## src/rtl/trap_controller_pkg.sv

```systemverilog
// Shared definitions for the machine-mode trap controller.
//   - exception / interrupt cause codes
//   - mstatus bit positions touched on trap entry and MRET
//   - privilege-level encodings
//   - trap sequencer state encoding
package trap_controller_pkg;

  // Synchronous exception cause codes
  localparam logic [3:0] CAUSE_FETCH_MISALIGN = 4'd0;
  localparam logic [3:0] CAUSE_ILLEGAL        = 4'd2;
  localparam logic [3:0] CAUSE_BREAKPOINT     = 4'd3;
  localparam logic [3:0] CAUSE_LD_MISALIGN    = 4'd4;
  localparam logic [3:0] CAUSE_ST_MISALIGN    = 4'd6;
  // ECALL from U is 8, from M is 11: the code is CAUSE_ECALL_U + priv_lvl.
  localparam logic [3:0] CAUSE_ECALL_U        = 4'd8;

  // Interrupt cause codes, also the bit positions in mip/mie
  localparam logic [3:0] IRQ_MSI = 4'd3;
  localparam logic [3:0] IRQ_MTI = 4'd7;
  localparam logic [3:0] IRQ_MEI = 4'd11;

  // mstatus bit indices
  localparam int MSTATUS_MIE    = 3;
  localparam int MSTATUS_MPIE   = 7;
  localparam int MSTATUS_MPP_LO = 11;
  localparam int MSTATUS_MPP_HI = 12;

  // Privilege levels
  localparam logic [1:0] PRIV_U = 2'b00;
  localparam logic [1:0] PRIV_M = 2'b11;

  // Trap sequencer states
  typedef enum logic [2:0] {
    ST_IDLE  = 3'd0,
    ST_ENTER = 3'd1,
    ST_TVEC  = 3'd2,
    ST_RET   = 3'd3,
    ST_RETPC = 3'd4
  } state_t;

endpackage

```

## src/rtl/trap_controller_prio_enc.sv

```systemverilog
// Combinational trap priority encoder.
// Picks the single winning event among masked interrupts, synchronous
// exceptions and MRET for the committing instruction.
// Ports:
//   instr_valid            commit qualifier; nothing wins without it
//   pc_addr, instr_bits    committing PC / instruction word (tval sources)
//   exc_*, csr_exc_*       exception sources
//   ebreak, ecall, mret    system instruction flags
//   mem_addr               load/store effective address (tval source)
//   irq_pend               mip & mie
//   irq_eligible           global interrupt enable for the current privilege
//   priv_lvl               current privilege
//   valid                  an event wins this cycle
//   is_irq                 winner is an interrupt
//   code                   cause code of the winner
//   tval                   mtval value of the winner
//   is_mret                winner is a legal MRET (no trap)
module trap_controller_prio_enc
  import trap_controller_pkg::*;
#(
  parameter int XLEN = 64
) (
  input  logic            instr_valid,
  input  logic [XLEN-1:0] pc_addr,
  input  logic [31:0]     instr_bits,
  input  logic            exc_fetch_misalign,
  input  logic            exc_illegal,
  input  logic            csr_exc_en,
  input  logic [3:0]      csr_exc_code,
  input  logic [XLEN-1:0] csr_exc_val,
  input  logic            ebreak,
  input  logic            ecall,
  input  logic            exc_ld_misalign,
  input  logic            exc_st_misalign,
  input  logic [XLEN-1:0] mem_addr,
  input  logic            mret,
  input  logic [XLEN-1:0] irq_pend,
  input  logic            irq_eligible,
  input  logic [1:0]      priv_lvl,
  output logic            valid,
  output logic            is_irq,
  output logic [3:0]      code,
  output logic [XLEN-1:0] tval,
  output logic            is_mret
);

  logic            illegal;
  logic [XLEN-1:0] instr_tval;
  logic            unused_irq_bits;

  // MRET below M-mode is itself an illegal instruction.
  assign illegal    = exc_illegal | (mret & (priv_lvl != PRIV_M));
  assign instr_tval = {{(XLEN-32){1'b0}}, instr_bits};

  // Only MSI, MTI and MEI are implemented.
  assign unused_irq_bits = ^{irq_pend[XLEN-1:12], irq_pend[10:8], irq_pend[6:4], irq_pend[2:0]};

  always_comb begin
    valid   = 1'b0;
    is_irq  = 1'b0;
    code    = 4'd0;
    tval    = '0;
    is_mret = 1'b0;
    if (instr_valid) begin
      valid = 1'b1;
      if (irq_eligible && irq_pend[IRQ_MEI]) begin
        is_irq = 1'b1;
        code   = IRQ_MEI;
      end else if (irq_eligible && irq_pend[IRQ_MSI]) begin
        is_irq = 1'b1;
        code   = IRQ_MSI;
      end else if (irq_eligible && irq_pend[IRQ_MTI]) begin
        is_irq = 1'b1;
        code   = IRQ_MTI;
      end else if (exc_fetch_misalign) begin
        code = CAUSE_FETCH_MISALIGN;
        tval = pc_addr;
      end else if (illegal) begin
        // Takes precedence over a simultaneous CSR fault on purpose.
        code = CAUSE_ILLEGAL;
        tval = instr_tval;
      end else if (csr_exc_en) begin
        code = csr_exc_code;
        tval = csr_exc_val;
      end else if (ebreak) begin
        code = CAUSE_BREAKPOINT;
      end else if (ecall) begin
        code = CAUSE_ECALL_U + {2'b00, priv_lvl};
      end else if (exc_ld_misalign) begin
        code = CAUSE_LD_MISALIGN;
        tval = mem_addr;
      end else if (exc_st_misalign) begin
        code = CAUSE_ST_MISALIGN;
        tval = mem_addr;
      end else if (mret) begin
        is_mret = 1'b1;
      end else begin
        valid = 1'b0;
      end
    end
  end

endmodule

```

## src/rtl/trap_controller.sv

```systemverilog
// Machine-mode trap sequencer; producer side of the CSR trap interface.
// Owns the privilege register, drives the *_next CSR values with the
// trap_taken / trap_done strobes, and redirects fetch on trap entry and MRET.
// Sequences: IDLE -> ENTER -> TVEC -> IDLE (trap), IDLE -> RET -> RETPC -> IDLE (MRET).
// Handshake: there is no ready/valid pair. A source is consumed only in IDLE
// in a cycle with instr_valid=1; flush kills that instruction in the same
// cycle, and stall holds the pipeline for every non-IDLE cycle so the
// upstream keeps its next instruction until the sequence ends.
// Ports:
//   clk, rst                   clock, asynchronous active-low reset
//   instr_valid..mret          commit-stage sources (see trap_controller_prio_enc)
//   irq_pend                   mip & mie
//   mstatus_current            mstatus from the CSR file
//   mtvec_trap                 mtvec snapshot, used in TVEC
//   mepc_out                   live mepc, used for MRET
//   trap_taken / trap_done     one-cycle CSR latch strobes
//   mepc_next..mstatus_next    values for the CSR file
//   pc_redirect_en/pc_redirect fetch redirect
//   flush, stall               pipeline control
//   priv_lvl                   current privilege
//   fsm_state                  sequencer state for observation
module trap_controller
  import trap_controller_pkg::*;
#(
  parameter int         XLEN        = 64,
  parameter logic [1:0] RESET_PRIV  = 2'b11,
  parameter int         VECTORED_EN = 1
) (
  input  logic            clk,
  input  logic            rst,
  input  logic            instr_valid,
  input  logic [XLEN-1:0] pc_addr,
  input  logic [31:0]     instr_bits,
  input  logic            exc_fetch_misalign,
  input  logic            exc_illegal,
  input  logic            csr_exc_en,
  input  logic [3:0]      csr_exc_code,
  input  logic [XLEN-1:0] csr_exc_val,
  input  logic            ebreak,
  input  logic            ecall,
  input  logic            exc_ld_misalign,
  input  logic            exc_st_misalign,
  input  logic [XLEN-1:0] mem_addr,
  input  logic            mret,
  input  logic [XLEN-1:0] irq_pend,
  input  logic [XLEN-1:0] mstatus_current,
  input  logic [XLEN-1:0] mtvec_trap,
  input  logic [XLEN-1:0] mepc_out,
  output logic            trap_taken,
  output logic            trap_done,
  output logic [XLEN-1:0] mepc_next,
  output logic [XLEN-1:0] mcause_next,
  output logic [XLEN-1:0] mtval_next,
  output logic [XLEN-1:0] mstatus_next,
  output logic            pc_redirect_en,
  output logic [XLEN-1:0] pc_redirect,
  output logic            flush,
  output logic            stall,
  output logic [1:0]      priv_lvl,
  output logic [2:0]      fsm_state
);

  state_t          state_q, state_d;
  logic [1:0]      priv_q;
  logic [1:0]      ret_priv_q;   // MPP captured at MRET commit
  logic            irq_q;
  logic [3:0]      code_q;
  logic [XLEN-1:0] mepc_q, mcause_q, mtval_q, mstatus_q;

  logic            irq_eligible;
  logic            enc_valid, enc_is_irq, enc_is_mret;
  logic [3:0]      enc_code;
  logic [XLEN-1:0] enc_tval;
  logic [XLEN-1:0] tvec_base;

  function automatic logic [XLEN-1:0] mstatus_on_trap(input logic [XLEN-1:0] ms,
                                                      input logic [1:0] priv);
    logic [XLEN-1:0] r;
    r = ms;
    r[MSTATUS_MPIE] = ms[MSTATUS_MIE];
    r[MSTATUS_MIE]  = 1'b0;
    r[MSTATUS_MPP_HI:MSTATUS_MPP_LO] = priv;
    return r;
  endfunction

  function automatic logic [XLEN-1:0] mstatus_on_mret(input logic [XLEN-1:0] ms);
    logic [XLEN-1:0] r;
    r = ms;
    r[MSTATUS_MIE]  = ms[MSTATUS_MPIE];
    r[MSTATUS_MPIE] = 1'b1;
    r[MSTATUS_MPP_HI:MSTATUS_MPP_LO] = PRIV_U;
    return r;
  endfunction

  // Interrupts are always enabled below M-mode, gated by MIE in M-mode.
  assign irq_eligible = mstatus_current[MSTATUS_MIE] | (priv_q < PRIV_M);

  trap_controller_prio_enc #(.XLEN(XLEN)) u_prio_enc (
    .instr_valid        (instr_valid),
    .pc_addr            (pc_addr),
    .instr_bits         (instr_bits),
    .exc_fetch_misalign (exc_fetch_misalign),
    .exc_illegal        (exc_illegal),
    .csr_exc_en         (csr_exc_en),
    .csr_exc_code       (csr_exc_code),
    .csr_exc_val        (csr_exc_val),
    .ebreak             (ebreak),
    .ecall              (ecall),
    .exc_ld_misalign    (exc_ld_misalign),
    .exc_st_misalign    (exc_st_misalign),
    .mem_addr           (mem_addr),
    .mret               (mret),
    .irq_pend           (irq_pend),
    .irq_eligible       (irq_eligible),
    .priv_lvl           (priv_q),
    .valid              (enc_valid),
    .is_irq             (enc_is_irq),
    .code               (enc_code),
    .tval               (enc_tval),
    .is_mret            (enc_is_mret)
  );

  always_ff @(posedge clk or negedge rst) begin
    if (!rst) begin
      state_q    <= ST_IDLE;
      priv_q     <= RESET_PRIV;
      ret_priv_q <= PRIV_U;
      irq_q      <= 1'b0;
      code_q     <= 4'd0;
      mepc_q     <= '0;
      mcause_q   <= '0;
      mtval_q    <= '0;
      mstatus_q  <= '0;
    end else begin
      state_q <= state_d;
      case (state_q)
        ST_IDLE: begin
          if (enc_valid && enc_is_mret) begin
            // mcause / mtval deliberately keep their last values.
            mepc_q     <= mepc_out;
            mstatus_q  <= mstatus_on_mret(mstatus_current);
            ret_priv_q <= mstatus_current[MSTATUS_MPP_HI:MSTATUS_MPP_LO];
          end else if (enc_valid) begin
            mepc_q    <= pc_addr;
            mcause_q  <= {enc_is_irq, {(XLEN-5){1'b0}}, enc_code};
            mtval_q   <= enc_tval;
            mstatus_q <= mstatus_on_trap(mstatus_current, priv_q);
            irq_q     <= enc_is_irq;
            code_q    <= enc_code;
          end
        end
        ST_ENTER: priv_q <= PRIV_M;
        ST_RET:   priv_q <= ret_priv_q;
        default:  ;
      endcase
    end
  end

  // Vectored mode offsets only interrupts, by 4*cause.
  always_comb begin
    tvec_base = {mtvec_trap[XLEN-1:2], 2'b00};
    if ((VECTORED_EN != 0) && irq_q && (mtvec_trap[1:0] == 2'b01))
      tvec_base = tvec_base + {{(XLEN-6){1'b0}}, code_q, 2'b00};
  end

  always_comb begin
    state_d        = state_q;
    flush          = 1'b0;
    stall          = 1'b1;
    trap_taken     = 1'b0;
    trap_done      = 1'b0;
    pc_redirect_en = 1'b0;
    pc_redirect    = '0;
    case (state_q)
      ST_IDLE: begin
        stall = 1'b0;
        if (enc_valid) begin
          flush   = 1'b1;
          state_d = enc_is_mret ? ST_RET : ST_ENTER;
        end
      end
      ST_ENTER: begin
        trap_taken = 1'b1;
        state_d    = ST_TVEC;
      end
      ST_TVEC: begin
        pc_redirect_en = 1'b1;
        pc_redirect    = tvec_base;
        state_d        = ST_IDLE;
      end
      ST_RET: begin
        trap_done = 1'b1;
        state_d   = ST_RETPC;
      end
      ST_RETPC: begin
        pc_redirect_en = 1'b1;
        pc_redirect    = {mepc_out[XLEN-1:2], 2'b00};
        state_d        = ST_IDLE;
      end
      default: begin
        stall   = 1'b0;
        state_d = ST_IDLE;
      end
    endcase
  end

  assign mepc_next    = mepc_q;
  assign mcause_next  = mcause_q;
  assign mtval_next   = mtval_q;
  assign mstatus_next = mstatus_q;
  assign priv_lvl     = priv_q;
  assign fsm_state    = state_q;

endmodule

```

## config.mk

```make
export PLATFORM = asap7
export DESIGN_NAME = trap_controller
export DESIGN_NICKNAME = d
export VERILOG_FILES = /design/src/rtl/trap_controller_pkg.sv /design/src/rtl/trap_controller_prio_enc.sv /design/src/rtl/trap_controller.sv
export SDC_FILE = /design/constraint.sdc
export NUM_CORES = 1
export LEC_CHECK = 0
export BUFFER_PORTS_ARGS = -buffer_cell BUFx2_ASAP7_75t_R
export CAP_MARGIN = 15
export CORE_MARGIN = 1
export CORE_UTILIZATION = 29
export CORNER = BC
export DETAILED_ROUTE_END_ITERATION = 7
export PLACE_DENSITY_LB_ADDON = 0.05
export SYNTH_ARGS = -nofsm -noshare
export SYNTH_HDL_FRONTEND = slang
export SYNTH_HIERARCHICAL = 1
export SYNTH_MINIMUM_KEEP_SIZE = 0
export SYNTH_SLANG_ARGS = --single-unit
```

## constraint.sdc

```tcl
# times in ps, capacitances in fF
create_clock -name clk -period 450 [get_ports clk]
set_clock_uncertainty 10 [all_clocks]
set_input_delay 112.5 -clock clk [delete_from_list [all_inputs] [get_ports clk]]
set_output_delay 112.5 -clock clk [all_outputs]
set_load 2 [all_outputs]
```

==> run metrics, run 1 <==
Seq/Total Area, Yosys=0.376; die area=819 sq um; post-route clock period utilization=1.01; Reg clk slew, reported paths=15 ps; post-synth top area share=0.376; Die Ht=28.6 microns; clock network power share=0.169; final RePlAce weighted congestion=0.596; total number of vias=20300; DRC viols=0; CTS tree=built; most common library cells after synthesis=INVx1 (219), DFFASRHQNx1 (204), AO21x1 (203), BUFx2 (172), AO32x1 (126); starting density of the core=0.292; HP Class=flop to flop; slowest cell on the critical path=AND5x2; Root Buffer=BUFx8; number of global-route vias before repair=18500; RSZ-0062 raised after global routing=true; Area Overhead vs Synth=35.0%; area of the mapped netlist=206 sq um; port bufs=702; largest cells by area after synthesis=DFFASRHQNx1 (38%), AO21x1 (8.6%), AO32x1 (7.1%); status=finished, violations left; top-count cell post-synth=INVx1; final setup fails=16; largest net degree at the start of global routing=71; ys async rst share=1.00; first-pass GRT wire length=12.3 mm; wl on M2=3.33 mm; antenna diode instance count=0; core area=703 sq um; WL/cell=3.21 microns; startpoint types=input pin; R2R depth=11; M3 WL=3.77 mm; Net Sw Power=1380 uW; worst setup margin=-5.03 ps; WL M4=1.14 mm; CP Class=input pin to output port; Via density=7.33; Max Slew Vio Count=0; share of cells above drive strength 1=0.471; WP data arrival=333 ps; failing checks=setup timing; Critical Path RT=328 ps; power density cells=13100 nW/um^2; VDD IR max=5.26 mV; Detail Route Antenna Nets=0; CP most frequent cell=BUFx3; Hold Path Cell Cnt=1; Largest stage delay, worst path=35 ps; Final Util=0.395; number of max-cap violations=0; Stages on worst setup path=12; worst path cell trace=BUFx6f > AND2x4 > FAx1 > INVx1 > MAJx2 > BUFx3 > AO21x1 > AND5x2 > AND4x1 > XOR2x1 > AO32x1 > BUFx3; relative slew slack=0.383; # clock sinks=204; CP bufs+invs=4; Comb pwr share=0.516; Pleak=0.151 uW; clock buffers created by TritonCTS=14; final hold violation count=0; post-route minimum period=455 ps; total power=3640 uW; Max Buffers Root-to-Sink=3; critical path's top delay family=simple AND/OR/NAND/NOR gates; post-synthesis instance total=1631; nets@finish=3011; post-DP HPWL=6.88 mm; crit end category=output port; CP max FO=7; ys flop type=DFFASRHQNx1; chip width=28.6 microns; Yosys warnings=33; H-tree Lvls=1; Post-Route WL=8.88 mm; GRT Total Usage=0.124; distinct cell type count after synthesis=37; internal power=2260 uW; grt total ovfl=0; length of the first detailed-routing pass in iterations=4; area leader, netlist=DFFASRHQNx1; Clock Latency Late Sink=65 ps; Reg power frac=0.315; Yosys reg bits=204; Worst-Margin Slew=197 ps; Mean Syn Cell Area=0.126 sq um; switch share=0.380; initial detailed-routing violation count=458; fmax=2.20 GHz; row cnt=98; I/O pin total=825
==> timing repair <==
item | 4_1_cts | 5_1_grt
resized for setup | 42 | 16
endpoints found under the setup margin | 37 | 41
pin swaps | 42 | 32
hold buffers | 0 | 0
setup buffers | 7 | 7
cloned | 1 | 1
==> final timing paths <==
check / to / startpoint / slack, ps
hold / removal: mstatus_next[11] / mstatus_next[11] / 29
min in group asynchronous: mtval_next[14] / rst / 48
max in group asynchronous: mtval_next[6] / rst / 261
hold reg to reg: mstatus_next[11] / mstatus_next[11] / 29
setup / recovery: pc_redirect[50] / mtvec_trap[2] / -5
setup reg to reg: mstatus_next[47] / priv_lvl[1] / 68
==> registers in the layout (all words and copies together) (netlist names) <==
register	cells
fsm_state	3
priv_lvl	2
mstatus_next	64
mtval_next	64
mepc_next	64
irq_q	1
mcause_next	1
ret_priv_q	2
code_q	3
==> metrics by stage <==
step                instances  hold WS [ps]  setup slack (ps)  instance area [sq um]  TNS [ps]
floorplan                1894          26.9              13.1                    217         0
global placement         2730          28.3             -24.4                    269      -383
detailed placement       2730          28.9             -23.5                    269      -366
CTS                      2762          29.1             -10.1                    276     -85.4
global route             2769          29.5             -17.4                    278      -238
finish                   2769          29.1             -5.03                    278     -33.1
==> cells in the final DEF, fill, tap and decap left out, drive strengths merged, types with 76 or more instances in the layout <==
cell,n
BUF,815
INV,224
DFFASRHQN,204
TIEHI,204
AO21,204
AO32,127
AND3,111
OA21,103
AND2,85
NOR2,76
==> layer usage <==
metal | global-route usage | vias up | part of all wire
M1 | - | 7105 | -
M2 | 0.275 | 11100 | 0.38
M3 | 0.222 | 1649 | 0.42
M4 | 0.0656 | 463 | 0.13
M5 | 0.0509 | 8 | 0.072
M6 | 0 | 2 | 0
M7 | 0 | - | 0.00034
==> kinds of logic after synthesis <==
kind of cell,after synthesis,synth area share
AO/OA/AOI/OAI,516,0.261
XOR/XNOR,57,0.0457
adder cells (fa/ha/maj),2,0.00163
buffers and inverters,412,0.118
flip-flops,204,0.376
other,2,0.000425
AND/OR/NAND/NOR,438,0.197
==> layout make-up <==
class | instances | area (sq um)
fillers | 3903 | 425
clock inverters | 4 | 0.365
flip-flops and latches | 204 | 77.3
well taps | 246 | 7.17
repair buffers | 795 | 61.0
tie cells | 265 | 11.6
multi-input cells | 1015 | 105
inverters | 220 | 9.70
clock buffers | 20 | 5.42
==> power by group through the flow <==
stage | clock [uW] | combinational, uW | sequential, uW
2_1_floorplan | 0 | 1190 | 1150
3_3_place_gp | 0 | 1850 | 1160
3_5_place_dp | 0 | 1850 | 1160
4_1_cts | 624 | 1880 | 1150
5_1_grt | 644 | 1960 | 1160
6_report | 615 | 1880 | 1150
==> worst register-to-register path: cells and delay by family, from the launching register on <==
family                 cells  stage delay, ps
flip-flops                 1              57
buffers and inverters      4              75
AND/OR/NAND/NOR            4             166
AO/OA/AOI/OAI              3              59
(Power assumes the default switching activity.)
==> inputs of run 2 (changes only) <==
--- a/config.mk
+++ b/config.mk
@@ -5,12 +5,13 @@
 export SDC_FILE = /design/constraint.sdc
 export NUM_CORES = 1
 export LEC_CHECK = 0
+export ABC_AREA = 1
 export BUFFER_PORTS_ARGS = -buffer_cell BUFx2_ASAP7_75t_R
 export CAP_MARGIN = 15
-export CORE_MARGIN = 1
-export CORE_UTILIZATION = 29
+export CORE_AREA = 1 1 27.4 27.6
 export CORNER = BC
 export DETAILED_ROUTE_END_ITERATION = 7
+export DIE_AREA = 0 0 28.4 28.6
 export PLACE_DENSITY_LB_ADDON = 0.05
 export SYNTH_ARGS = -nofsm -noshare
 export SYNTH_HDL_FRONTEND = slang
==> run metrics, run 2 <==
# clock sinks=204; ys flop type=DFFASRHQNx1; Root Buffer=BUFx8; Yosys reg bits=204; CTS tree=built; final setup fails=0; chip width=28.4 microns; area leader, netlist=DFFASRHQNx1; Seq/Total Area, Yosys=0.295; WL M4=1.25 mm; distinct cell type count after synthesis=47; WP data arrival=323 ps; starting density of the core=0.376; post-route clock period utilization=0.990; Final Util=0.472; VDD IR max=6.81 mV; share of cells above drive strength 1=0.312; area of the mapped netlist=262 sq um; post-route minimum period=446 ps; Max Buffers Root-to-Sink=3; I/O pin total=825; Via density=7.03; Max Slew Vio Count=0; wl on M2=3.43 mm; HP Class=flop to flop; Die Ht=28.6 microns; top-count cell post-synth=INVx1; Hold Worst Slack=29.6 ps; Mean Syn Cell Area=0.116 sq um; Setup TNS Final=0 ps; largest net degree at the start of global routing=126; DRC viols=0; commonest non-fill, non-tap cell in the layout=BUFx2; CP max FO=6; Critical Path RT=328 ps; initial detailed-routing violation count=501; WL/cell=2.88 microns; H-tree Lvls=1; GRT Total Usage=0.138; final RePlAce weighted congestion=0.610; Area Overhead vs Synth=25.5%; total power=3660 uW; worst setup margin=4.31 ps; port bufs=702; ys async rst share=1.00; Post-Route WL=9.70 mm; power density cells=11100 nW/um^2; row cnt=98; largest cells by area after synthesis=DFFASRHQNx1 (30%), AO21x1 (8.4%), NAND2x1 (8.0%); fmax=2.24 GHz; crit end category=output port; most common library cells after synthesis=INVx1 (357), AO21x1 (250), NAND2x1 (239), NOR2x1 (226), DFFASRHQNx1 (204); status=finished clean; Largest stage delay, worst path=22 ps; number of max-cap violations=0; number of global-route vias before repair=21700; length of the first detailed-routing pass in iterations=4; first-pass GRT wire length=13.6 mm; relative slew slack=0.372; commonest cells after routing, fill and taps aside=BUFx2 (696), INVx1 (352), AO21x1 (250); post-synthesis instance total=2255; Clock Latency Late Sink=64 ps; M3 WL=4.38 mm; slowest cell on the critical path=AOI21x1; Reg clk slew, reported paths=13 ps; clock buffers created by TritonCTS=14; RSZ-0062 raised after global routing=true; pre-CTS setup slack=-5.55 ps; CP most frequent cell=NAND2x2; Worst-Margin Slew=201 ps; core area=697 sq um; Yosys warnings=33; critical path's top delay family=simple AND/OR/NAND/NOR gates; CP Class=input pin to output port; post-DP HPWL=7.95 mm; CP bufs+invs=5; total number of vias=23600; die area=812 sq um; antenna diode instance count=0; Pleak=0.167 uW; worst path cell trace=BUFx6f > INVx4 > NOR2x2 > FAx1 > INVx1 > NAND2x2 > AOI21x1 > NAND2x2 > INVx4 > NAND2x2 > NOR3x1 > AND2x2 > OAI21x1 > BUFx3; final hold violation count=0; Detail Route Antenna Nets=0; grt total ovfl=0; CTS Hold Bufs=0; post-synth top area share=0.295; nets@finish=3607; startpoint types=input pin
## run 2: cell count changes after synthesis, moves of 76 or more
cell	previous run	this run
NAND2x1	17	239
OAI21x1	4	168
NOR2x1	76	226
INVx1	219	357
AOI21x1	5	134
AO32x1	126	13
OA21x2	103	3
NOR3x1	0	76
## run 2: worst paths after layout
kind                                    start          endpoint  slack, ps  cells after the start
max in group asynchronous                 rst       priv_lvl[0]        260                      2
min in group asynchronous                 rst  mstatus_next[63]         45                      1
worst min register to register  mepc_next[26]     mepc_next[26]         30                      1
worst max-delay path            mtvec_trap[2]   pc_redirect[48]          4                     14
worst max register to register    priv_lvl[0]     ret_priv_q[1]         64                     13
worst min-delay path            mepc_next[26]     mepc_next[26]         30                      1
## run 2: per-stage QoR
step / instances / cell area, sq um
4_1_cts: 3361 / 328
6_report: 3364 / 329
2_1_floorplan: 2518 / 273
3_3_place_gp: 3334 / 322
3_5_place_dp: 3334 / 322
5_1_grt: 3364 / 329
## run 2: cells by family (layout without fill, tap and decap cells)
kind of cell | after synthesis | in the layout | synth area share
other | 2 | 265 | 0.000334
flip-flops | 204 | 204 | 0.295
AO/OA/AOI/OAI | 616 | 616 | 0.249
buffers and inverters | 568 | 1168 | 0.131
adder cells (fa/ha/maj) | 1 | 1 | 0.000779
XOR/XNOR | 4 | 4 | 0.00251
AND/OR/NAND/NOR | 860 | 860 | 0.321
## run 2: timing repair
action,CTS,global route
pin swaps,8,9
gates resized for setup,6,12
setup endpoints to repair,22,17
setup buffers,4,2
## run 2: report_power, final
part | total (uW) | switching, uW | leakage [uW] | internal [uW]
clock | 596 | 270 | 0.00536 | 326
combinational | 1890 | 1060 | 0.139 | 829
sequential | 1170 | 183 | 0.0229 | 992
total | 3660 | 1510 | 0.167 | 2150
## run 2: per-layer routing
layer / global-route usage / vias up / share of wire
M7: 0 / - / 0
M6: 0 / 0 / 0
M5: 0.0512 / 0 / 0.066
M4: 0.0565 / 504 / 0.13
M3: 0.266 / 1674 / 0.45
M2: 0.307 / 12800 / 0.35
M1: - / 8628 / -
## run 2: worst register-to-register path, delay by kind of cell, from the launching register on
kind            cells  stage delay, ps
buf+inv             3              70
flops               1              42
compound gates      2              30
simple gates        8             222
## run 2: final cells by class
class                   instances  area (sq um)
multi-input cells            1481           151
clock inverters                 3         0.539
tie cells                     265          11.6
well taps                     246          7.17
flip-flops and latches        204          77.3
repair buffers                774          59.4
clock buffers                  20          5.21
inverters                     371          16.8
fillers                      4152           368
==> inputs of run 3 (changes only) <==
--- a/config.mk
+++ b/config.mk
@@ -6,10 +6,11 @@
 export NUM_CORES = 1
 export LEC_CHECK = 0
 export ABC_AREA = 1
-export BUFFER_PORTS_ARGS = -buffer_cell BUFx2_ASAP7_75t_R
+export BUFFER_PORTS_ARGS = -buffer_cell BUFx4_ASAP7_75t_R
 export CAP_MARGIN = 15
 export CORE_AREA = 1 1 27.4 27.6
 export CORNER = BC
+export CTS_BUF_LIST = BUFx8_ASAP7_75t_R BUFx16f_ASAP7_75t_R
 export DETAILED_ROUTE_END_ITERATION = 7
 export DIE_AREA = 0 0 28.4 28.6
 export PLACE_DENSITY_LB_ADDON = 0.05
==> run metrics, run 3 (synthesis results as in run 2) <==
# fillers=4034; port bufs=702; number of global-route vias before repair=22200; Setup TNS Final=0 ps; CP Class=input pin to output port; Max Slew Vio Count=0; commonest non-fill, non-tap cell in the layout=BUFx4; GRT Total Usage=0.140; Area Overhead vs Synth=33.2%; CP bufs+invs=6; final setup fails=0; total number of vias=23800; Die Ht=28.6 microns; row cnt=98; worst path cell trace=BUFx6f > INVx4 > NOR2x2 > FAx1 > INVx1 > NAND2x2 > AOI21x1 > BUFx6f > NAND2x2 > INVx4 > NAND2x2 > NOR2x1 > AND2x2 > OAI22x1 > BUFx4; Reg power frac=0.304; starting density of the core=0.376; H-tree Lvls=1; DRC viols=0; Largest stage delay, worst path=22 ps; Clock Latency Late Sink=65 ps; total power=3850 uW; power density cells=11000 nW/um^2; Post-Route WL=9.86 mm; final hold violation count=0; WL M4=1.28 mm; # clock sinks=204; Worst-Margin Slew=194 ps; post-route minimum period=445 ps; largest net degree at the start of global routing=70; antenna diode instance count=0; Final Util=0.500; Detail Route Antenna Nets=0; slowest cell on the critical path=BUFx4; initial detailed-routing violation count=360; core area=697 sq um; Comb pwr share=0.551; post-route clock period utilization=0.989; VDD IR max=5.93 mV; Critical Path RT=328 ps; RSZ-0062 raised after global routing=true; crit end category=output port; number of max-cap violations=0; HP Class=flop to flop; worst setup margin=4.81 ps; die area=812 sq um; length of the first detailed-routing pass in iterations=4; clock network power share=0.145; Pleak=0.190 uW; final RePlAce weighted congestion=0.606; share of cells above drive strength 1=0.313; Stages on worst setup path=15; Hold Worst Slack=29.5 ps; Hold Path Cell Cnt=1; CP max FO=6; startpoint types=input pin; switch share=0.392; first-pass GRT wire length=13.8 mm; Max Buffers Root-to-Sink=3; internal power=2340 uW; WP data arrival=323 ps; Root Buffer=BUFx8; relative slew slack=0.392; fmax=2.25 GHz; Via density=7.06; R2R depth=11; wl on M2=3.47 mm; CTS tree=built; CP most frequent cell=NAND2x2; commonest cells after routing, fill and taps aside=BUFx4 (696), INVx1 (357), AO21x1 (250); grt total ovfl=0; nets@finish=3611; critical path's top delay family=simple AND/OR/NAND/NOR gates; Reg clk slew, reported paths=14 ps; status=finished clean; post-DP HPWL=8.07 mm; pre-CTS setup slack=-22.9 ps; I/O pin total=825; chip width=28.4 microns; M3 WL=4.38 mm; Net Sw Power=1510 uW; clock buffers created by TritonCTS=14; WL/cell=2.93 microns
## run 3: cell types whose count changed in the layout (fill, tap and decap cells not counted), moves of 2 or more
cell / previous run / this run
NAND2x2: 7 / 9
BUFx24: 3 / 0
BUFx4f: 0 / 5
BUFx8: 6 / 4
INVx1: 352 / 357
BUFx6f: 13 / 28
BUFx2: 696 / 0
BUFx4: 1 / 696
BUFx3: 62 / 49
NAND2x1: 237 / 235
## run 3: final cells by class
type | count | area (sq um) | area share
clock buffer | 16 | 4.55 | 0.0130
clock inverter | 8 | 0.510 | 0.00146
inverter | 371 | 16.8 | 0.0482
multi-input combinational | 1481 | 151 | 0.432
sequential | 204 | 77.3 | 0.222
tap | 246 | 7.17 | 0.0206
tie | 265 | 11.6 | 0.0332
timing repair buffer | 778 | 80.0 | 0.229
## run 3: worst paths after layout
check                              start         endpoint  slack (ps)
hold reg to reg            mepc_next[27]    mepc_next[27]          30
setup / recovery           mtvec_trap[2]  pc_redirect[40]           5
hold / removal             mepc_next[27]    mepc_next[27]          30
max in group asynchronous            rst   mtval_next[48]         263
min in group asynchronous            rst    mepc_next[49]          49
setup reg to reg             priv_lvl[0]    mepc_next[17]          93
## run 3: power by group through the flow
stage / clock (uW) / sequential (uW) / combinational (uW)
floorplan: 0 / 1170 / 1210
finish: 557 / 1170 / 2120
global route: 581 / 1190 / 2210
CTS: 563 / 1180 / 2130
global placement: 0 / 1190 / 2100
detailed placement: 0 / 1190 / 2110
## run 3: repair_timing
item	CTS	global route
resized for setup	12	6
setup endpoints to repair	27	14
pin swaps	15	7
hold buffers	0	0
setup buffers	5	3
endpoints found under the hold margin	0	0
## run 3: through the flow
stage	std cells	cell area, sq um
after detailed placement	3337	342
after CTS	3366	348
after global placement	3337	342
final	3369	349
after floorplan	2518	273
after global routing	3369	349
## run 3: per-layer routing
metal | global-route usage | part of all wire
M4 | 0.0589 | 0.13
M2 | 0.310 | 0.35
M5 | 0.0605 | 0.074
M6 | 0 | 0
M3 | 0.264 | 0.44
M7 | 0 | 0
